<file path="src/rtl/if_module.sv">
// Instruction-fetch stage: fetch PC, instruction-ROM handshake, IF/ID pipeline
// register with stall, redirect, a one-entry skid buffer and stale-fetch kill.
module if_module #(
    parameter logic [31:0] RESET_PC = 32'h0000_0000,
    parameter logic [31:0] NOP_INST = 32'h0000_0013
) (
    input  logic        clk,
    input  logic        rst_n,
    input  logic        stall,
    input  logic        redirect,
    input  logic [31:0] redirect_pc,
    output logic        irom_req,
    output logic [31:0] irom_addr,
    input  logic        irom_ack,
    input  logic [31:0] irom_rdata,
    output logic [31:0] pc,
    output logic        id_valid,
    output logic [31:0] id_inst,
    output logic [31:0] id_pc,
    output logic [31:0] id_pc4
);

    typedef enum logic [1:0] {
        S_REQ,
        S_HOLD,
        S_KILL
    } state_t;

    state_t      r_state;
    state_t      w_state_nxt;
    logic [31:0] r_pc;
    logic [31:0] w_pc_nxt;
    logic [31:0] r_pend;
    logic [31:0] w_pend_nxt;
    logic [31:0] r_buf_inst;
    logic [31:0] r_buf_pc;
    logic        w_buf_load;
    logic        r_id_valid;
    logic [31:0] r_id_inst;
    logic [31:0] r_id_pc;
    logic [31:0] r_id_pc4;
    logic        w_id_load;
    logic [31:0] w_id_ld_inst;
    logic [31:0] w_id_ld_pc;
    logic [31:0] w_target;

    assign w_target  = redirect_pc & ~32'd3;
    assign irom_req  = !rst_n && (r_state != S_HOLD);
    assign irom_addr = r_pc;
    assign pc        = r_pc;
    assign id_valid  = r_id_valid;
    assign id_inst   = r_id_inst;
    assign id_pc     = r_id_pc;
    assign id_pc4    = r_id_pc4;

    always_comb begin
        w_state_nxt  = r_state;
        w_pc_nxt     = r_pc;
        w_pend_nxt   = r_pend;
        w_buf_load   = 1'b0;
        w_id_load    = 1'b0;
        w_id_ld_inst = irom_rdata;
        w_id_ld_pc   = r_pc;
        case (r_state)
            S_REQ: begin
                if (redirect) begin
                    if (irom_ack) begin
                        w_pc_nxt = w_target;
                    end else begin
                        w_pend_nxt  = w_target;
                        w_state_nxt = S_KILL;
                    end
                end else if (irom_ack) begin
                    if (!stall || !r_id_valid) begin
                        w_id_load = 1'b1;
                        w_pc_nxt  = r_pc + 32'd4;
                    end else begin
                        w_buf_load  = 1'b1;
                        w_state_nxt = S_HOLD;
                    end
                end
            end
            S_HOLD: begin
                if (redirect) begin
                    w_pc_nxt    = w_target;
                    w_state_nxt = S_REQ;
                end else if (!stall) begin
                    w_id_load    = 1'b1;
                    w_id_ld_inst = r_buf_inst;
                    w_id_ld_pc   = r_buf_pc;
                    w_pc_nxt     = r_buf_pc + 32'd4;
                    w_state_nxt  = S_REQ;
                end
            end
            S_KILL: begin
                // The stale request stays on the bus until acked; a redirect
                // arriving with that ack goes straight to the newest target.
                if (irom_ack) begin
                    w_pc_nxt    = redirect ? w_target : r_pend;
                    w_state_nxt = S_REQ;
                end else if (redirect) begin
                    w_pend_nxt = w_target;
                end
            end
            default: begin
                w_state_nxt = S_REQ;
            end
        endcase
    end

    always_ff @(posedge clk or posedge rst_n) begin
        if (rst_n) begin
            r_state    <= S_REQ;
            r_pc       <= RESET_PC;
            r_pend     <= '0;
            r_buf_inst <= NOP_INST;
            r_buf_pc   <= '0;
        end else begin
            r_state <= w_state_nxt;
            r_pc    <= w_pc_nxt;
            r_pend  <= w_pend_nxt;
            if (w_buf_load) begin
                r_buf_inst <= irom_rdata;
                r_buf_pc   <= r_pc;
            end
        end
    end

    // Without a delivery, a stalled IF/ID holds; otherwise it drains to a bubble
    // (id_pc/id_pc4 keep their last values).
    always_ff @(posedge clk or posedge rst_n) begin
        if (rst_n) begin
            r_id_valid <= 1'b0;
            r_id_inst  <= NOP_INST;
            r_id_pc    <= '0;
            r_id_pc4   <= '0;
        end else if (w_id_load) begin
            r_id_valid <= 1'b1;
            r_id_inst  <= w_id_ld_inst;
            r_id_pc    <= w_id_ld_pc;
            r_id_pc4   <= w_id_ld_pc + 32'd4;
        end else if (redirect || !stall) begin
            r_id_valid <= 1'b0;
            r_id_inst  <= NOP_INST;
        end
    end

endmodule

</file>
<file path="config.mk">
export PLATFORM = ihp-sg13g2
export DESIGN_NAME = if_module
export DESIGN_NICKNAME = d
export VERILOG_FILES = /design/src/rtl/if_module.sv
export SDC_FILE = /design/constraint.sdc
export NUM_CORES = 1
export LEC_CHECK = 0
export BUFFER_PORTS_ARGS = -buffer_cell sg13g2_buf_4
export CAP_MARGIN = 20
export CORE_MARGIN = 22
export CORE_UTILIZATION = 55
export CTS_CLUSTER_DIAMETER = 100
export DETAILED_ROUTE_END_ITERATION = 10
export HOLD_SLACK_MARGIN = 0.05
export PLACE_DENSITY = 0.8
export SLEW_MARGIN = 10
export SYNTH_ARGS = -nofsm -noshare
export SYNTH_HDL_FRONTEND = slang
export SYNTH_SLANG_ARGS = --single-unit
export TNS_END_PERCENT = 5
</file>
<file path="constraint.sdc">
create_clock -name clk -period 6.5 [get_ports clk]
set_clock_uncertainty 0.2 [all_clocks]
set_input_delay 0 -clock clk [delete_from_list [all_inputs] [get_ports clk]]
set_output_delay 0 -clock clk [all_outputs]
set_load 0.05 [all_outputs]
</file>
# == Yosys cells after proc, flatten, opt, wreduce, memory -nomap -nowiden ==
# Index checks and enable logic that the tools add are counted.
# totals
input_bits,69
out_inout_bits,162
register_bits,227
word_cells,79
# classes
eq_ne,13
reduce_logical,13
n_mux,41
n_addsub,3
# op_table
cell,count
2-to-1 mux 32 bit,19
"adder 32 x 3 -> 32 bit, second input constant",3
case mux 32 bit (3 select lines),1
case mux 32 bit (2 select lines),1
"!= test 3 bit, second input constant",5
2-to-1 mux 2 bit,7
2-to-1 mux 1 bit,11
"!= test 2 bit, second input constant",5
AND reduction 5 bit,2
case mux 2 bit (3 select lines),1
AND reduction 4 bit,1
nonzero test 2 bit,2
zero test 1 bit,3
nonzero test 3 bit,1
"equality test 2 x 1 -> 1 bit, second input constant",1
"equality test 2 bit, second input constant",1
zero test 2 bit,1
logical OR 1 bit,2
"!= test 2 x 1 -> 1 bit, second input constant",1
case mux 1 bit (2 select lines),1
logical AND 1 bit,1

# == Longest topological paths before layout ==
# Gate-level depths: netlist (run 1).
# depth
ltp_word,7
mapped_depth,11
mapped_depth_nobuf,7

# == Worst setup path after synthesis (run 1) ==
# No wires, ideal clock.
# synth_path
kind,register to register
startpoint,"register r_pc[5], in the netlist irom_addr[5]"
endpoint,"register r_pc[30], in the netlist irom_addr[30]"
t_arrival_ns,1.745
setup_ns,0.121
stages_incl_launch_ff,11
required_ns,6.179
synth_period_minus_slack_ns,2.066
path_slack_ns,4.434
n_path_buf,3
path_cell_list,dfrbpq_1 buf_8 nand4_1 buf_8 nor4_2 and4_1 buf_8 nand4_1 a21o_1 a22oi_1 nand2_1
# synth_between
elab_chain_len,5
# synth_lines
item,line_no,source
"start, declared",31,logic [31:0] r_pc;
"start signal, assigned",120,r_pc <= w_pc_nxt;
adder 32 x 3 -> 32 bit,76,w_pc_nxt = r_pc + 32'd4;
2-to-1 mux 32 bit,74,if (!stall || !r_id_valid) begin
2-to-1 mux 32 bit,73,end else if (irom_ack) begin
2-to-1 mux 32 bit,66,if (redirect) begin
case mux 32 bit (3 select lines),64,case (r_state)
# No other way between the ends. The select of a mux whose other input is x is not followed.
# A chain may end at the register's enable or synchronous reset.

# == Worst setup path after layout (run 1) ==
# layout_path
startpoint,register r_state[1]
endpoint,"register r_id_inst[27], in the netlist id_inst[27]"
# layout_between
elab_chain_len,3
elab_cells_between_ends,6
classes_between,eq/ne (1); mux (3); reduce/logical (2)
# layout_lines
item,line_no,source
"start, declared",29,state_t r_state;
"start signal, assigned",119,r_state <= w_state_nxt;
equality test 2 x 1 -> 1 bit or zero test 2 bit (tied branches),64,
case mux 1 bit (2 select lines) or 2-to-1 mux 32 bit (tied branches),64,
2-to-1 mux 32 bit or nonzero test 2 bit (tied branches),n/a,
"end signal, assigned",139,r_id_inst <= w_id_ld_inst;
"end, declared",39,logic [31:0] r_id_inst;
# Several ways; a longest one is shown, not always the timed one.

==> results.ini, run 1 <==
[run_status]
outcome=finished clean

[global_route]
grt_pass1_wl_mm=79.5
antenna_violations_before_repair=0
global_route.overflow_total=0
pin_count_of_the_biggest_net_entering_global_routing=9
groute.usage.overall=0.115
grt_pass1_vias=10800

[power]
intPower_mw=3.48
power.ir.vdd_worst_v=0.00352
power_frac_clock=0.269
switching_share=0.255
p_switching_mw=1.19
final_total_pwr_mw=4.67
leakagePower_nw=977
power_per_cell_area_nw_per_um2=170
seqPwrFrac=0.516
combinationalPowerShare=0.215

[sta]
final_hold_viol_count=0
tightest_slew_ns=0.451
setup_viol=0
final_number_of_max_transition_violations=0
rsz0062_at_grt=no
timing.fmax_mhz=417
fin_crit_sh=0.369
final.setup.worst_slack_ns=4.10
max_fanout_violation_count=0
slew_headroom=0.820
min_period_ns=2.40
setup-tns-final_ns=0

[place]
dp_slack_ns=4.14
post-place-cells=1512
place_area_sq_um=24700
portBuffers=228
place_hpwl_mm=39.3
gpl_congestion=0.569

[clock_network]
postCtsHoldBufs=72
cts-htree-levels=3
cts-buffers-inserted=38
cts-resized-gates=0
clockRootBuffer=buf_8
cts_buffer_depth=3
clkLatencyLatePin_ns=0.29
post-cts-setup-buffer-count=0
cts_tree=built
clk_pin_slew_ns=0.02
cts.sinks=225

[drt]
metal3RoutedLength_mm=23.7
routed_via_density=6.46
antenna_left=0
firstDrtPassIters=4
vias=10500
detail_route.wl_per_cell_um=32.0
detailroute.wirelength.metal4_mm=1.65
number_of_violations_reported_at_the_end_of_detailed_routing_iteration_0=701
route.top_layer_used=Metal4
drc_errors=0
metal2Wirelength_mm=26.8
route.final.wire_length_mm=52.1

[worst_hold_path]
min_to=r_pend[1]$_DFFE_PP0P_
worstHoldPathType=reg -> reg
critical_hold_path_startpoint=r_pend[1]$_DFFE_PP0P_
whs_path_depth=1

[setup_path]
worst-endpoint-arrival_ns=2.37
r2r_start=r_state[1]$_DFFE_PP0P_
critical-path-top-cell-by-count=buf_1
critical-path-top-delay-family=buffers and inverters
cp.required_ns=6.47
reg2reg_slack_ns=4.10
crit_end_category=flip-flop
critical_path.startpoint_type=flip-flop
path_cells=nand2b_1 -> nor2_2 -> buf_1 -> buf_1 -> buf_1 -> buf_1 -> buf_1 -> buf_1 -> a22oi_1 -> nand2_1
ff2ff_path_depth=10
cp.buffers_inverters=6
slowest_stage=nand2b_1
timing.critical_path.slowest_cell_delay_ns=0.31
timing_worst_setup_path_type=reg -> reg
worst_r2r_endpoint=id_inst[27]$_DFFE_PP0P_
critPathMaxFanout=8

[die]
die_h_um=243
core_region_area_sq_um=39200
tap_cells=0
rows=52
effective_utilization_at_floorplan=0.559
dieArea_sq_um=59300
floorplan.die.width_um=243
io_pins=231

[final_layout]
final_nets=1693
layout_stage_area_growth_over_the_synthesis_result_pct=25.9
layout.cell_area.non_filler_sq_um=27600
drive_above_1_share=0.175
n_antenna_cell=0
fillerInstances=1668
layout.cells.non_filler=1627

[yosys]
ys_types=38
ys_seq_elements=225
ys_seq_area_frac=0.504
syn-num-nets=1364
synth.avg_cell_area_sq_um=16.9
synthesis.instances=1295
synth_warnings=1
mappedNetlistArea_sq_um=21900

[job]
maxCapViolCount=0

[per-stage QoR]
step | hold WS [ns] | utilization
after detailed placement | -0.0383 | 0.630
final | 0.0746 | 0.704
after global routing | 0.0592 | 0.704
after floorplan | -0.119 | -
after CTS | 0.0534 | 0.704
after global placement | -0.0408 | 0.630
[power groups by stage]
stage	combinational, mW	clock (mW)	sequential, mW
2_1_floorplan	0.468	0	2.60
3_3_place_gp	0.951	0	2.41
3_5_place_dp	0.969	0	2.42
4_1_cts	1.01	1.26	2.41
5_1_grt	1.07	1.31	2.43
6_report	1.01	1.26	2.41
[placed cells by master (no fill, tap or decap), types with 5 or more instances in the layout]
| master | n |
|---|---|
| inv_1 | 42 |
| a221oi_1 | 16 |
| dlygate4sd3_1 | 72 |
| or3_1 | 5 |
| buf_16 | 33 |
| and3_1 | 10 |
| o21ai_1 | 153 |
| nor2b_1 | 7 |
| nor4_1 | 10 |
| a21o_1 | 12 |
| a21oi_1 | 74 |
| xnor2_1 | 31 |
| dfrbpq_1 | 225 |
| nor2_1 | 59 |
| nand4_1 | 15 |
| xor2_1 | 22 |
| buf_4 | 228 |
| a22oi_1 | 72 |
| nand3_1 | 19 |
| nor3_1 | 21 |
| buf_1 | 151 |
| nand2b_1 | 13 |
| and4_1 | 7 |
| and2_1 | 34 |
| nand2_1 | 179 |
| buf_8 | 9 |
| mux2_1 | 86 |
[per-layer routing]
layer / up-vias / global-route usage
Metal5: - / 0
Metal4: 0 / 0.00127
Metal3: 297 / 0.183
Metal2: 4924 / 0.288
Metal1: 5282 / -
[synthesized netlist by cell type]
library cell / n / area, sq um
nand2_1: 179 / 1300
nor2b_1: 7 / 63.5
buf_4: 10 / 145
o21ai_1: 153 / 1390
nor2_1: 59 / 428
and4_1: 7 / 102
a221oi_1: 16 / 232
mux2_1: 86 / 1560
nand2b_1: 13 / 118
buf_2: 22 / 200
xnor2_1: 31 / 450
nand4_1: 15 / 163
nor4_1: 10 / 109
a21oi_1: 74 / 671
and2_1: 34 / 308
inv_1: 41 / 223
buf_8: 18 / 425
or2_1: 4 / 36.3
and3_1: 10 / 127
a22oi_1: 72 / 781
nor4_2: 3 / 65.3
xor2_1: 22 / 319
nor3_2: 2 / 32.7
nand3_1: 19 / 172
or4_1: 1 / 14.5
mux2_2: 2 / 39.9
or3_1: 5 / 63.5
nor2_2: 4 / 43.5
buf_16: 1 / 45.4
nand3b_1: 2 / 25.4
a21o_1: 12 / 152
buf_1: 111 / 806
dfrbpq_1: 225 / 11000
nor3_1: 21 / 191
or2_2: 1 / 10.9
nor2b_2: 1 / 12.7
or4_2: 1 / 16.3
a21oi_2: 1 / 14.5
[layout make-up]
type,count,area [sq um],area share
clock buffers,42,1710,0.0620
clock inverters,1,5.44,0.000198
inverters,41,223,0.00810
multi-input cells,867,9010,0.327
flip-flops and latches,225,11000,0.400
repair buffers,451,5580,0.203
[flip-flops by register name, summed over array words and instances (netlist names)]
register,count
id_inst,32
irom_addr,32
r_buf_inst,32
r_pend,32
id_valid,1
r_buf_pc,32
id_pc4,30
r_state,2
id_pc,32
[logic make-up after synthesis]
kind of cell | Yosys count | synth area share
AO/OA/AOI/OAI | 328 | 0.148
XOR/XNOR | 53 | 0.0352
buffers and inverters | 203 | 0.0843
flip-flops | 225 | 0.504
multiplexers | 88 | 0.0731
AND/OR/NAND/NOR | 398 | 0.156
[worst max path at each step]
stage / startpoint / end / slack (ns) / cells past startpoint
floorplan: rst_n / id_inst[0]$_DFFE_PP1P_ / 2.28 / 1
global placement: r_state[0]$_DFFE_PP0P_ / id_inst[30]$_DFFE_PP0P_ / 4.18 / 10
detailed placement: r_state[1]$_DFFE_PP0P_ / id_inst[25]$_DFFE_PP0P_ / 4.14 / 10
CTS: r_state[0]$_DFFE_PP0P_ / id_inst[25]$_DFFE_PP0P_ / 4.13 / 10
global route: r_state[0]$_DFFE_PP0P_ / id_inst[27]$_DFFE_PP0P_ / 3.92 / 10
finish: r_state[1]$_DFFE_PP0P_ / id_inst[27]$_DFFE_PP0P_ / 4.10 / 10
(Power assumes the default switching activity.)
==> run 2, diff against run 1 <==
==> constraint.sdc (replaced) <==
create_clock -name clk -period 2.4 [get_ports clk]
set_clock_uncertainty 0.2 [all_clocks]
set_input_delay 0 -clock clk [delete_from_list [all_inputs] [get_ports clk]]
set_output_delay 0 -clock clk [all_outputs]
set_load 0.05 [all_outputs]
==> run 2 against run 1 <==
Net effect:
- routed wire length shrank 0.46%
- total power rose to 2.7 times the previous value
- clock power increased to 2.7 times the previous value
- critical path type unchanged
- critical endpoint is now id_inst[18]$_DFFE_PP0P_
- largest cell class unchanged
==> results.ini, run 2 (synthesis gave the netlist of run 1 again) <==
[run_status]
outcome=finished clean

[power]
power.ir.vdd_worst_v=0.00832  ; +140%
leakagePower_nw=961  ; -1.6%
power_per_cell_area_nw_per_um2=457  ; +170%

[place]
place_hpwl_mm=39.4  ; +0.25%
dp_slack_ns=0.348  ; -3.79 ns
portBuffers=228  ; unchanged
gpl_congestion=0.557  ; -2.0%

[die]
dieArea_sq_um=59300  ; unchanged
core_region_area_sq_um=39200  ; unchanged
tap_cells=0  ; unchanged
effective_utilization_at_floorplan=0.559  ; unchanged
floorplan.die.width_um=243  ; unchanged
io_pins=231  ; unchanged
rows=52  ; unchanged
die_h_um=243  ; unchanged

[sta]
rsz0062_at_grt=no
setup-tns-final_ns=0  ; unchanged
final.setup.worst_slack_ns=0.125  ; -3.98 ns
timing.fmax_mhz=440  ; +5.5%
tightest_slew_ns=0.398  ; -0.0523 ns
setup_viol=0  ; unchanged
final.hold.worst_slack_ns=0.0785  ; +0.00388 ns
fin_crit_sh=0.948  ; +0.579
slew_headroom=0.841  ; +0.0209
final_hold_viol_count=0  ; unchanged
max_fanout_violation_count=0  ; unchanged
min_period_ns=2.28  ; -0.125 ns
final_number_of_max_transition_violations=0  ; unchanged

[drt]
drc_errors=0  ; unchanged
routed_via_density=6.47  ; +0.29%
number_of_violations_reported_at_the_end_of_detailed_routing_iteration_0=523  ; -25%
metal3RoutedLength_mm=24.4  ; +3.3%
detail_route.wl_per_cell_um=31.4  ; -2.0%
detailroute.wirelength.metal4_mm=1.76  ; +6.4%
vias=10700  ; +1.8%
firstDrtPassIters=5  ; +1
route.final.wire_length_mm=51.9  ; -0.46%
metal2Wirelength_mm=25.7  ; -4.3%
antenna_left=0  ; unchanged

[final_layout]
layout_common_cells=buf_4 (228), dfrbpq_1 (225), nand2_1 (179), buf_1 (164), o21ai_1 (153)
final_nets=1718  ; +1.5%
n_antenna_cell=0  ; unchanged
final-seq-area_sq_um=11000  ; unchanged
drive_above_1_share=0.179  ; +0.00340
multiInputGateArea_sq_um=9010  ; unchanged
layout_stage_area_growth_over_the_synthesis_result_pct=27.0
final_common_cell=buf_4
fillerInstances=1684  ; +0.96%

[clock_network]
clkLatencyLatePin_ns=0.30  ; about the same
cts_tree=built
cts_buffer_depth=3  ; unchanged
cts-buffers-inserted=38  ; unchanged
clockRootBuffer=buf_8
cts-htree-levels=3  ; unchanged
clk_pin_slew_ns=0.03  ; about the same
cts.sinks=225  ; unchanged

[global_route]
antenna_violations_before_repair=0  ; unchanged
global_route.overflow_total=0  ; unchanged
grt_pass1_wl_mm=78.8  ; -0.89%
pin_count_of_the_biggest_net_entering_global_routing=9  ; unchanged
grt_pass1_vias=11000  ; +1.0%
groute.usage.overall=0.114  ; -0.000934

[job]
maxCapViolCount=0  ; unchanged

[setup_path]
reg2reg_slack_ns=0.12  ; -3.98 ns
critPathMaxFanout=8  ; unchanged
critical_path.startpoint_type=flip-flop
timing_worst_setup_path_type=reg -> reg
crit_end_category=flip-flop
worst-endpoint-arrival_ns=2.25  ; -0.12 ns
cp.required_ns=2.37  ; -4.10 ns
ff2ff_path_depth=9  ; -1

[worst_hold_path]
whs_path_depth=2  ; +1
worstHoldPathType=reg -> reg

-- run 2: cell types whose count changed in the layout (fill, tap and decap cells not counted) --
cell,previous run,this run
buf_1,151,164
dlygate4sd3_1,72,75
inv_2,0,1
buf_2,0,9
inv_1,42,41
-- run 2: critical path, cell delays in order, from the launching register on --
cell,delay (ns)
dfrbpq_1,0.22
nand2b_1,0.24
nor2_2,0.18
buf_1,0.17
buf_1,0.19
buf_1,0.22
buf_1,0.20
a22oi_1,0.11
nand2_1,0.05
dlygate4sd3_1,0.37
-- run 2: through the flow --
stage,cells,cell area (sq um),util,total power [mW]
6_report,1652,27800,0.710,12.7
5_1_grt,1652,27800,0.710,13.1
4_1_cts,1651,27800,0.709,12.7
3_5_place_dp,1534,24800,0.634,9.18
3_3_place_gp,1534,24800,0.634,9.11
2_1_floorplan,1295,21900,-,8.27
-- run 2: report_power, final --
group	internal [mW]	switching [mW]	total, mW
sequential	6.07	0.426	6.50
combinational	1.09	1.66	2.75
clock	2.27	1.17	3.43
total	9.43	3.25	12.7
-- run 2: worst paths after layout --
check | startpoint | to
max | r_state[1]$_DFFE_PP0P_ | id_inst[18]$_DFFE_PP0P_
min | id_inst[5]$_DFFE_PP0P_ | id_inst[5]$_DFFE_PP0P_
max reg2reg | r_state[1]$_DFFE_PP0P_ | id_inst[18]$_DFFE_PP0P_
min reg2reg | id_inst[5]$_DFFE_PP0P_ | id_inst[5]$_DFFE_PP0P_
max in group asynchronous | rst_n | id_pc4[7]$_DFFE_PP0P_
min in group asynchronous | rst_n | r_state[1]$_DFFE_PP0P_
-- run 2: cell type report --
| type | instances | area share |
|---|---|---|
| clock buffers | 42 | 0.0615 |
| clock inverters | 1 | 0.000196 |
| inverters | 41 | 0.00810 |
| multi-input cells | 867 | 0.324 |
| flip-flops and latches | 225 | 0.397 |
| repair buffers | 476 | 0.209 |
-- run 2: repair_timing --
item                      CTS  global route
hold endpoints to repair  156             1
resized for setup           0             0
setup buffers               0             0
hold buffers               74             1
-- run 2: routing by layer --
metal | GRT usage | part of all wire | vias up
Metal1 | - | - | 5320
Metal3 | 0.188 | 0.47 | 299
Metal5 | 0 | 0.00042 | -
Metal4 | 0.00187 | 0.034 | 4
Metal2 | 0.276 | 0.49 | 5072
